===== config.mk =====
export PLATFORM = asap7
export DESIGN_NAME = instr_issue_flat
export DESIGN_NICKNAME = d
export VERILOG_FILES = /design/src/rtl/instr_issue_if.sv /design/src/rtl/instr_issue.sv /design/src/flat_wrapper.sv
export SDC_FILE = /design/constraint.sdc
export NUM_CORES = 1
export LEC_CHECK = 0
export ABC_AREA = 1
export BUFFER_PORTS_ARGS = -buffer_cell BUFx2_ASAP7_75t_R
export CAP_MARGIN = 10
export CORE_ASPECT_RATIO = 2
export CORE_MARGIN = 0.75
export CORE_UTILIZATION = 58
export CORNER = TC
export CTS_CLUSTER_DIAMETER = 5
export CTS_CLUSTER_SIZE = 30
export DETAILED_ROUTE_END_ITERATION = 10
export PLACE_DENSITY = 0.92
export SKIP_LAST_GASP = 1
export SLEW_MARGIN = 20
export SYNTH_ARGS = -nofsm -noshare
export SYNTH_HDL_FRONTEND = slang
export SYNTH_SLANG_ARGS = --single-unit

===== constraint.sdc =====
# times in ps, capacitances in fF
create_clock -name clk -period 446 [get_ports clk]
set_clock_uncertainty 5 [all_clocks]
set_input_delay 66.9 -clock clk [delete_from_list [all_inputs] [get_ports clk]]
set_output_delay 66.9 -clock clk [all_outputs]
set_load 2 [all_outputs]

===== src/rtl/instr_issue_if.sv =====
// Handshake bundle between the image issuer and whoever loads it and consumes its slots.
// The master side loads the image and accepts slots; the slave side is the issuer.
interface instr_issue_if;
  logic        load;
  logic [63:0] instr_bits;
  logic        issue_ready;
  logic [7:0]  instr_out;
  logic        instr_valid;
  logic        bubble;
  logic        busy;
  logic        done;
  logic [3:0]  bubble_cnt;

  modport master (
    output load, instr_bits, issue_ready,
    input  instr_out, instr_valid, bubble, busy, done, bubble_cnt
  );

  modport slave (
    input  load, instr_bits, issue_ready,
    output instr_out, instr_valid, bubble, busy, done, bubble_cnt
  );
endinterface


===== src/rtl/instr_issue.sv =====
// Issues an 8-instruction image one slot at a time into a non-forwarding 5-stage pipeline,
// inserting noop bubbles while the current instruction reads a register written by either of the last two slots.
module instr_issue (
  input  logic           clk,
  input  logic           rst_n,
  instr_issue_if.slave   bus
);

  typedef enum logic {IDLE, RUN} state_e;

  localparam logic [1:0] OPC_LW   = 2'b11;
  localparam logic [1:0] OPC_SW   = 2'b10;
  localparam logic [1:0] OPC_ADD  = 2'b01;
  localparam logic [1:0] OPC_NOOP = 2'b00;

  state_e      state_q;
  logic [63:0] image_q;
  logic [2:0]  idx_q;
  logic        h1Valid_q, h2Valid_q;
  logic [2:0]  h1Reg_q, h2Reg_q;
  logic [3:0]  bubbleCnt_q;
  logic        done_q;

  logic [7:0]  curInstr;
  logic [1:0]  curOpc;
  logic [2:0]  curA, curB;
  logic        readsA, readsB, writesA;
  logic        hitA, hitB, hazard;
  logic        running, accept;
  logic        h1Valid_d;

  // Instruction 0 lives in the top byte, so the slot index counts down from the MSB end.
  always_comb begin
    curInstr  = image_q[{~idx_q, 3'b000} +: 8];
    curOpc    = curInstr[7:6];
    curA      = curInstr[5:3];
    curB      = curInstr[2:0];
    readsA    = (curOpc == OPC_ADD) || (curOpc == OPC_SW);
    readsB    = (curOpc != OPC_NOOP);
    writesA   = (curOpc == OPC_LW) || (curOpc == OPC_ADD);
    hitA      = (h1Valid_q && (h1Reg_q == curA)) || (h2Valid_q && (h2Reg_q == curA));
    hitB      = (h1Valid_q && (h1Reg_q == curB)) || (h2Valid_q && (h2Reg_q == curB));
    running   = (state_q == RUN);
    hazard    = running && ((readsA && hitA) || (readsB && hitB));
    accept    = running && bus.issue_ready;
    h1Valid_d = writesA && !hazard;
  end

  assign bus.instr_out   = (running && !hazard) ? curInstr : 8'h00;
  assign bus.instr_valid = running;
  assign bus.bubble      = hazard;
  assign bus.busy        = running;
  assign bus.done        = done_q;
  assign bus.bubble_cnt  = bubbleCnt_q;

  // A bubble keeps the index so the same instruction is re-evaluated against the shifted history next slot.
  always_ff @(posedge clk or negedge rst_n) begin
    if (!rst_n) begin
      state_q     <= IDLE;
      image_q     <= 64'h0;
      idx_q       <= 3'd0;
      h1Valid_q   <= 1'b0;
      h2Valid_q   <= 1'b0;
      h1Reg_q     <= 3'd0;
      h2Reg_q     <= 3'd0;
      bubbleCnt_q <= 4'd0;
      done_q      <= 1'b0;
    end else begin
      done_q <= 1'b0;
      case (state_q)
        IDLE: begin
          if (bus.load) begin
            state_q     <= RUN;
            image_q     <= bus.instr_bits;
            idx_q       <= 3'd0;
            h1Valid_q   <= 1'b0;
            h2Valid_q   <= 1'b0;
            h1Reg_q     <= 3'd0;
            h2Reg_q     <= 3'd0;
            bubbleCnt_q <= 4'd0;
          end
        end
        RUN: begin
          if (accept) begin
            h2Valid_q <= h1Valid_q;
            h2Reg_q   <= h1Reg_q;
            h1Valid_q <= h1Valid_d;
            h1Reg_q   <= curA;
            if (hazard) begin
              bubbleCnt_q <= bubbleCnt_q + 4'd1;
            end else if (idx_q == 3'd7) begin
              state_q <= IDLE;
              idx_q   <= 3'd0;
              done_q  <= 1'b1;
            end else begin
              idx_q <= idx_q + 3'd1;
            end
          end
        end
        default: state_q <= IDLE;
      endcase
    end
  end

endmodule


===== src/flat_wrapper.sv =====
// flat-port wrapper written by rule: the top's interface ports become plain ports
module instr_issue_flat 
  (clk, rst_n, bus_load, bus_instr_bits, bus_issue_ready, bus_instr_out, bus_instr_valid, bus_bubble, bus_busy, bus_done, bus_bubble_cnt);
  instr_issue_if bus_i ();
  input  logic clk;
  input  logic rst_n;
  input wire logic [$bits(bus_i.load)-1:0] bus_load;
  input wire logic [$bits(bus_i.instr_bits)-1:0] bus_instr_bits;
  input wire logic [$bits(bus_i.issue_ready)-1:0] bus_issue_ready;
  output wire logic [$bits(bus_i.instr_out)-1:0] bus_instr_out;
  output wire logic [$bits(bus_i.instr_valid)-1:0] bus_instr_valid;
  output wire logic [$bits(bus_i.bubble)-1:0] bus_bubble;
  output wire logic [$bits(bus_i.busy)-1:0] bus_busy;
  output wire logic [$bits(bus_i.done)-1:0] bus_done;
  output wire logic [$bits(bus_i.bubble_cnt)-1:0] bus_bubble_cnt;
  assign bus_i.load = bus_load;
  assign bus_i.instr_bits = bus_instr_bits;
  assign bus_i.issue_ready = bus_issue_ready;
  assign bus_instr_out = bus_i.instr_out;
  assign bus_instr_valid = bus_i.instr_valid;
  assign bus_bubble = bus_i.bubble;
  assign bus_busy = bus_i.busy;
  assign bus_done = bus_i.done;
  assign bus_bubble_cnt = bus_i.bubble_cnt;
  instr_issue u_core (.clk(clk), .rst_n(rst_n), .bus(bus_i));
endmodule

==> results of run 1 <==
per-stage QoR:
step	cell area (µm²)	setup WS [ps]	power, mW	util, %	cells
3_3_place_gp	87.1	-6.54	1.50	67.9	824
6_report	90.3	-59.8	1.69	70.5	853
2_1_floorplan	78.9	41.8	1.35	-	637
5_1_grt	90.3	-76.2	1.75	70.5	853
4_1_cts	89.8	-56.7	1.67	70.0	849
3_5_place_dp	87.1	-17.9	1.52	67.9	824
final cells by class:
type,instances,area (µm²),area share [%]
clock buffer,11,1.06,1.18
sequential,81,30.7,34.0
clock inverter,3,0.233,0.258
timing repair inverter,1,0.0875,0.0968
timing repair buffer,117,9.83,10.9
inverter,61,2.90,3.21
tie,81,3.54,3.92
multi-input combinational,380,38.5,42.7
tap,118,3.44,3.81
cell families (layout without fill, tap and decap cells):
group	count (synthesis)	in the layout
flops	81	81
compound gates	177	177
other cells	1	81
xor+xnor	1	1
buf+inv	95	193
simple gates	202	202
worst min-delay path, delay by kind of cell:
kind                   cells  cell delay (ps)
AOI/OAI and AO/OA          1                9
buffers and inverters      2               25
where the power goes:
group	internal, mW	total, mW	switching (mW)
registers	0.380	0.486	0.106
logic	0.458	1.09	0.628
clock network	0.0437	0.115	0.0710
total	0.882	1.69	0.806
metal layers:
| metal | vias up | track usage, % |
|---|---|---|
| M7 | - | 0 |
| M6 | 0 | 0 |
| M5 | 0 | 4.66 |
| M4 | 79 | 2.09 |
| M3 | 346 | 28.1 |
| M2 | 2895 | 22.5 |
| M1 | 2055 | - |
worst min path at each step:
stage | to | start | depth (start not counted) | slack (ps)
after floorplan | u_core.bus.bubble_cnt[0] | rst_n | 0 | 41
after global placement | u_core.bus.bubble_cnt[0] | u_core.bus.bubble_cnt[0] | 1 | 57
after detailed placement | u_core.bus.bubble_cnt[0] | u_core.bus.bubble_cnt[0] | 1 | 60
after CTS | u_core.image_q[0] | bus_instr_bits[0] | 2 | 14
after global routing | u_core.image_q[57] | bus_instr_bits[57] | 2 | 12
final | u_core.bus.busy | bus_load | 3 | 15
what timing repair did:
| action | CTS | global route |
|---|---|---|
| pin swaps | 10 | 7 |
| setup buffers | 10 | 3 |
| gates cloned | 1 | 1 |
| resized for setup | 8 | 2 |
| hold buffers | 0 | 0 |
| setup endpoints to repair | 9 | 9 |
registers in the layout, summed over array words and instances (netlist names):
signal / cells
u_core.h1Reg_q: 3
u_core.h2Valid_q: 1
u_core.image_q: 64
u_core.idx_q: 3
u_core.bus.busy: 1
u_core.bus.bubble_cnt: 4
u_core.h2Reg_q: 3
u_core.h1Valid_q: 1
u_core.bus.done: 1
cell usage in the layout (no fill, tap or decap), types with 2 or more instances in the layout:
cell type	count
AOI21x1	59
INVx3	2
NOR3x1	4
BUFx3	22
BUFx6f	8
NOR2x2	4
AND3x1	5
NAND2x2	2
OAI21x1	37
INVx4	3
NAND3x2	2
AND2x2	8
INVx2	3
AO32x1	3
OA21x2	7
NAND2x1	47
DFFASRHQNx1	81
AO21x1	67
BUFx4	10
NOR2x1	115
BUFx2	85
OR3x1	3
AO22x1	4
INVx1	56
TIEHIx1	81
NAND3x1	11
==> flow_summary.json, run 1 <==
{
  "synthAdderAreaFrac_pct": 0,
  "yosys.area_share.xor_xnor_pct": 0.213,
  "crit_path_end": "bus_instr_out[6]",
  "die_area_um2": 169,
  "path_max_fanout": 11,
  "arrival_ps": 434,
  "slew_headroom_pct": 47.9,
  "synth_top_cell_area_share_pct": 40.7,
  "grt_pass1_wl_mm": 2.52,
  "chipHeight_um": 17.6,
  "clock_sinks": 81,
  "routed_wirelength_mm": 1.56,
  "worstPathRequired_ps": 374,
  "root_buffer": "BUFx4",
  "clock_latency_ps": 65,
  "numPortBuffers": 83,
  "n_antenna_cell": 0,
  "area_growth_pct": 19.8,
  "synth-async-reset-ratio_pct": 100,
  "grt.total_usage_pct": 11.9,
  "num_io_pins": 84,
  "synth_top_cells_by_count": "NOR2x1, DFFASRHQNx1, AO21x1, AOI21x1, INVx1",
  "finalSetupViolCount": 9,
  "routed.top_layer": "M5",
  "p_leak_nw": 56.0,
  "drive_gt1_share_pct": 22.0,
  "synth_ff_type": "DFFASRHQNx1",
  "hold_ws_ps": 15.3,
  "globalplace.congestion": 0.609,
  "cp_num_buf_inv": 5,
  "first_pass_iters": 4,
  "endpoint_kind": "output pin",
  "run_status": "finished with violations",
  "max-clock-path-buffers": 2,
  "drt_iter0_drc": 141,
  "report.final.slew_viol_count": 0,
  "synth_simple_gate_area_share_pct": 25.8,
  "violations": "setup timing",
  "seq_area_frac_synth_pct": 40.7,
  "m4_length_um": 119,
  "ant_nets": 0,
  "grt_pass1_vias": 5423,
  "setup_ws_ps": -59.8,
  "grt_max_degree": 47,
  "vias_per_cell": 6.30,
  "r2r_start": "u_core.idx_q[0]",
  "r2r_cells": 15,
  "timing.reg2reg.setup_slack_ps": 31,
  "yosys.cell_count.top_type": "NOR2x1",
  "nets": 800,
  "crit_path_top_delay_cell": "DFFASRHQNx1",
  "grt_overflow": 0,
  "worstMarginPinSlew_ps": 167,
  "cts_tree": "done",
  "grt_setup_unrepaired": "yes",
  "period_needed_ps": 506,
  "finalCritPeriodShare_pct": 113,
  "r2r-end": "u_core.idx_q[1]",
  "crit_path_cell_trace": "BUFx6f -> INVx11 -> NOR2x2 -> BUFx6f -> NAND2x1 -> NAND3x1 -> AOI21x1 -> NOR3x1 -> NAND2x1 -> AOI21x1 -> NOR3x2 -> NAND2x1 -> INVx1 -> BUFx2",
  "initial_core_util_pct": 58.9,
  "syn_avg_cell_area_um2": 0.135,
  "route.detailed.drc": 0,
  "synthCells": 557,
  "synth_comb_area_leader": "simple AND/OR/NAND/NOR gates",
  "synth_compound_area_share_pct": 24.7,
  "syn_area_um2": 75.4,
  "chipWidth_um": 9.56,
  "setup.worst_path.start": "u_core.idx_q[0]",
  "clkTransAtPathRegs_ps": 24,
  "m3_length_um": 904,
  "placementRows": 59,
  "min_path_type": "input pin to flop",
  "ys_warn_count": 1,
  "path_depth": 14,
  "power_density_mw_per_mm2": 18700,
  "synth_area_leaders": "DFFASRHQNx1, NOR2x1, AOI21x1",
  "max_freq_mhz": 1980,
  "route.detailed.wl_per_inst_um": 1.83,
  "fin_tns_setup_ps": -525,
  "cts_buffers": 9,
  "synth_cell_types": 31,
  "cts_max_level": 3,
  "ir_worst_vdd_mv": 4.98,
  "cpMostUsedCell": "NAND2x1",
  "crit_family": "simple AND/OR/NAND/NOR gates",
  "place_hpwl_mm": 1.22,
  "coreArea_um2": 128,
  "worstSetupPathType": "flop to output pin",
  "finalHoldViolCount": 0,
  "worst_setup_path_start_kind": "flop",
  "critPathMaxStageDelay_ps": 68,
  "nFillCells": 612,
  "ys_ff_latch": 81,
  "wl_m2_um": 442,
  "vias": 5375,
  "maxCapViolations": 0,
  "synth_top_area_cell": "DFFASRHQNx1"
}
No activity file was read; power rests on OpenSTA's default activity.
==> inputs of run 2 (changes only) <==
Settings changed: SETUP_SLACK_MARGIN set to 20.0.
==> flow_summary.json, run 2 (same netlist as run 1, synthesis figures left out) <==
{
  "run_status": "finished with violations",
  "violations": "setup timing",
  "finalHoldViolCount": 0,
  "dp_slack_ps": -17.9,
  "first_pass_iters": 4,
  "worst_setup_path_start_kind": "flop",
  "route.detailed.drc": 0,
  "m3_length_um": 902,
  "n_antenna_cell": 0,
  "multi_input_area_um2": 38.5,
  "worstSetupPathType": "flop to output pin",
  "largest_reg_flops": 64,
  "path_max_fanout": 10,
  "layout_commonest_cell": "NOR2x1",
  "wl_m2_um": 444,
  "holdPathStages": 2,
  "vias_per_cell": 6.29,
  "grt_setup_unrepaired": "yes",
  "endpoint_kind": "output pin",
  "setup_ws_ps": -62.3,
  "worstPathRequired_ps": 374,
  "placementRows": 59,
  "r2r_cells": 15,
  "clkTransAtPathRegs_ps": 25,
  "r2r_start": "u_core.idx_q[0]",
  "ant_nets": 0,
  "grt.total_usage_pct": 11.9,
  "worstMarginPinSlew_ps": 167,
  "m4_length_um": 115,
  "chipHeight_um": 17.6,
  "cp_num_buf_inv": 2,
  "initial_core_util_pct": 58.9,
  "cts_max_level": 3,
  "nFillCells": 612,
  "cpMostUsedCell": "AOI21x1",
  "hold_ws_ps": 15.8,
  "grt_pass1_vias": 5423,
  "finalCritPeriodShare_pct": 114,
  "cts_tree": "done",
  "grt_pass1_wl_mm": 2.52,
  "r2r-end": "u_core.idx_q[1]",
  "timing.reg2reg.setup_slack_ps": 29,
  "drt_iter0_drc": 118,
  "report.final.slew_viol_count": 0,
  "finalSetupViolCount": 9,
  "slew_headroom_pct": 47.7,
  "cts_buffers": 9,
  "die_area_um2": 169,
  "layout_common_cells": "NOR2x1, BUFx2, DFFASRHQNx1, TIEHIx1, AO21x1",
  "finalInstanceArea_um2": 90.3,
  "max_freq_mhz": 1970,
  "largest_register": "u_core.image_q",
  "crit_family": "simple AND/OR/NAND/NOR gates",
  "num_io_pins": 84,
  "nets": 800,
  "crit_path_cell_trace": "BUFx6f -> NOR2x2 -> AOI21x1 -> NAND3x2 -> NAND2x2 -> OAI21x1 -> NOR2x1 -> NAND2x1 -> AOI21x1 -> NOR3x2 -> AND3x1 -> BUFx2",
  "seq_area_um2": 30.7,
  "routed_wirelength_mm": 1.56,
  "min_path_type": "input pin to flop",
  "maxCapViolations": 0,
  "fin_tns_setup_ps": -536,
  "clock_sinks": 81,
  "area_growth_pct": 19.8,
  "critPathMaxStageDelay_ps": 70,
  "grt_max_degree": 47,
  "power_density_mw_per_mm2": 18700,
  "root_buffer": "BUFx4",
  "ir_worst_vdd_mv": 4.99,
  "clock_latency_ps": 64,
  "numPortBuffers": 83,
  "place_hpwl_mm": 1.22,
  "arrival_ps": 436,
  "crit_path_top_delay_cell": "DFFASRHQNx1",
  "max-clock-path-buffers": 2,
  "hold_path.startpoint": "bus_instr_bits[0]",
  "route.detailed.wl_per_inst_um": 1.83,
  "dpl_cell_area_um2": 87.1,
  "drive_gt1_share_pct": 22.0,
  "hold_end": "u_core.image_q[0]",
  "chipWidth_um": 9.56,
  "vias": 5362,
  "period_needed_ps": 508,
  "grt_overflow": 0,
  "coreArea_um2": 128,
  "globalplace.congestion": 0.609,
  "p_leak_nw": 56.0
}
[run 2: layout make-up]
class | instances | area share (%)
multi-input combinational | 380 | 42.7
clock inverter | 3 | 0.258
inverter | 61 | 3.21
tap | 118 | 3.81
clock buffer | 11 | 1.18
timing repair inverter | 1 | 0.0968
timing repair buffer | 117 | 10.9
sequential | 81 | 34.0
tie | 81 | 3.92
[run 2: metrics by stage]
stage / total power [mW] / util [%] / instances
after global routing: 1.75 / 70.5 / 853
after floorplan: 1.35 / - / 637
after global placement: 1.50 / 67.9 / 824
final: 1.69 / 70.5 / 853
after detailed placement: 1.52 / 67.9 / 824
after CTS: 1.67 / 70.0 / 849
[run 2: routing by layer]
| layer | global-route usage [%] | vias up | share of wire, % |
|---|---|---|---|
| M4 | 2.09 | 80 | 7.4 |
| M7 | 0 | - | 0 |
| M6 | 0 | 0 | 0 |
| M5 | 4.66 | 0 | 6.0 |
| M3 | 28.1 | 325 | 58 |
| M2 | 22.5 | 2902 | 29 |
| M1 | - | 2055 | - |
[run 2: power breakdown]
group	internal [mW]	switching, mW
logic	0.458	0.629
clock network	0.0437	0.0711
registers	0.380	0.106
total	0.882	0.806
[run 2: timing repair]
item,CTS,global route
setup endpoints to repair,16,13
cloned,1,1
pin swaps,10,7
setup buffers,10,3
resized for setup,8,2
hold buffers,0,0
[run 2: worst max-delay path by stage]
| stage | startpoint | to | depth (start not counted) |
|---|---|---|---|
| global placement | u_core.idx_q[0] | bus_instr_out[6] | 14 |
| floorplan | u_core.idx_q[0] | bus_instr_out[6] | 14 |
| CTS | u_core.idx_q[0] | bus_instr_out[2] | 12 |
| global route | u_core.idx_q[0] | bus_instr_out[7] | 14 |
| finish | u_core.idx_q[0] | bus_instr_out[5] | 12 |
| detailed placement | u_core.idx_q[0] | bus_instr_out[6] | 14 |
==> inputs of run 3 (changes only) <==
Settings changed: ABC_CLOCK_PERIOD_IN_PS set to 446, GPL_TIMING_DRIVEN set to 1, PLACE_DENSITY 0.92 to unset, PLACE_DENSITY_LB_ADDON set to 0.05.
==> flow_summary.json, run 3 (same netlist as run 1, synthesis figures left out) <==
{
  "stdcell_count": 867,
  "largest_reg_flops": 64,
  "grt_pass1_wl_mm": 2.58,
  "initial_core_util_pct": 58.9,
  "ir_worst_vdd_mv": 5.20,
  "setup_ws_ps": -58.5,
  "worst_setup_path_start_kind": "flop",
  "place_hpwl_mm": 1.24,
  "drive_gt1_share_pct": 24.3,
  "max_freq_mhz": 1980,
  "first_pass_iters": 4,
  "numPortBuffers": 83,
  "arrival_ps": 433,
  "utilization_pct": 73.1,
  "drt_iter0_drc": 70,
  "globalplace.congestion": 0.661,
  "m3_length_um": 951,
  "crit_path_top_delay_cell": "DFFASRHQNx1",
  "report.final.slew_viol_count": 0,
  "endpoint_kind": "output pin",
  "dpl_cell_area_um2": 87.7,
  "critPathMaxStageDelay_ps": 66,
  "slew_headroom_pct": 58.3,
  "grt_pass1_vias": 5465,
  "use_m4_pct": 2.54,
  "routed_wirelength_mm": 1.61,
  "p_comb_share_pct": 66.1,
  "worstPathRequired_ps": 374,
  "wl_m2_um": 483,
  "max-clock-path-buffers": 2,
  "period_needed_ps": 505,
  "power_density_mw_per_mm2": 19500,
  "min_path_type": "input pin to asynchronous set/reset pin",
  "p_leak_nw": 60.8,
  "coreArea_um2": 128,
  "crit_path_cell_trace": "BUFx6f -> BUFx12f -> BUFx12f -> OR3x1 -> NAND3x2 -> NAND2x2 -> OAI21x1 -> NOR2x1 -> NAND2x1 -> AOI21x1 -> NOR3x2 -> AND3x1 -> BUFx3",
  "finalHoldViolCount": 0,
  "power_frac_clock_pct": 7.3,
  "maxCapViolations": 0,
  "pwr-share-seq_pct": 26.6,
  "area_growth_pct": 24.2,
  "grt_use_m2_pct": 23.2,
  "chipHeight_um": 17.6,
  "busiest_layer": "M3",
  "total_power_mw": 1.83,
  "layout_common_cells": "NOR2x1, DFFASRHQNx1, TIEHIx1, BUFx2, AO21x1",
  "grt_setup_unrepaired": "yes",
  "root_buffer": "BUFx4",
  "vias_per_cell": 6.25,
  "clkTransAtPathRegs_ps": 29,
  "violations": "setup timing",
  "m4_length_um": 97,
  "clock_latency_ps": 66,
  "cts_buffers": 9,
  "run_status": "finished with violations",
  "n_antenna_cell": 0,
  "clock_sinks": 81,
  "die_area_um2": 169,
  "finalInstanceArea_um2": 93.7,
  "num_io_pins": 84,
  "worstMarginPinSlew_ps": 134,
  "p_sw_mw": 0.851,
  "place_inst": 829,
  "r2r_cells": 16,
  "path_max_fanout": 7,
  "finalSetupViolCount": 9,
  "cp_num_buf_inv": 4,
  "grt_overflow": 0,
  "crit_family": "simple AND/OR/NAND/NOR gates",
  "finalCritPeriodShare_pct": 113,
  "route.detailed.wl_per_inst_um": 1.86,
  "cts_tree": "done",
  "grt_util_m3_pct": 29.1,
  "placementRows": 59,
  "ant_nets": 0,
  "nets": 812,
  "path_depth": 13,
  "worstSetupPathType": "flop to output pin",
  "grt_max_degree": 67,
  "p_int_mw": 0.975,
  "grt.total_usage_pct": 12.3,
  "layout_commonest_cell": "NOR2x1",
  "cts_max_level": 3,
  "largest_register": "u_core.image_q",
  "sw_frac_of_total_pct": 46.6,
  "cpMostUsedCell": "BUFx12f",
  "route.detailed.drc": 0,
  "vias": 5418,
  "chipWidth_um": 9.56
}
## run 3: cell types whose count changed in the layout (fill, tap and decap cells not counted), moves of 3 or more
cell	before	now
BUFx4f	1	4
BUFx2	85	75
BUFx12f	1	6
BUFx3	22	33
BUFx6f	8	11
NOR2x2	4	7
## run 3: final cells by class
type,instances,area [µm²]
clock inverter,6,0.846
clock buffer,10,0.991
sequential,81,30.7
multi-input combinational,381,39.1
fill,709,34.5
tap,118,3.44
timing repair buffer,129,12.1
tie,81,3.54
inverter,61,2.89
## run 3: path summary, 6_finish.rpt
check,to,slack [ps],startpoint
min in group clk,u_core.image_q[37],11,bus_instr_bits[37]
max reg2reg,u_core.bus.bubble_cnt[1],24,u_core.idx_q[0]
min,u_core.h1Reg_q[1],10,rst_n
min reg2reg,u_core.bus.bubble_cnt[0],58,u_core.bus.bubble_cnt[0]
max in group asynchronous,u_core.image_q[29],314,rst_n
max,bus_instr_out[5],-59,u_core.idx_q[0]
## run 3: worst register-to-register path: cells and delay by family, from the launching register on
kind / cells / stage delay (ps)
buffers and inverters: 6 / 130
DFF: 1 / 66
AOI/OAI and AO/OA: 3 / 48
and+or+nand+nor: 7 / 156
## run 3: through the flow
step	hold slack [ps]	setup slack, ps	setup TNS (ps)
final	9.78	-58.5	-509
after global routing	6.87	-72.9	-641
after CTS	10.8	-53.7	-441
after detailed placement	58.9	-11.4	-82.4
after global placement	57.8	-7.33	-48.0
after floorplan	40.7	41.8	0
## run 3: routing by layer
metal	share of wire, %	vias up
M6	0	0
M2	30	2966
M1	-	2080
M7	0	-
M5	4.7	0
M4	6.0	73
M3	59	299
## run 3: power groups by stage
stage	registers (mW)	logic (mW)	clock network [mW]
floorplan	0.470	0.880	0
global placement	0.495	1.03	0
detailed placement	0.496	1.05	0
CTS	0.486	1.16	0.134
global route	0.494	1.26	0.140
finish	0.486	1.21	0.133
## run 3: timing repair
item,4_1_cts,5_1_grt
setup buffers,14,5
setup endpoints to repair,16,11
pin swaps,32,9
hold buffers,0,0
gates cloned,3,0
resized for setup,35,6
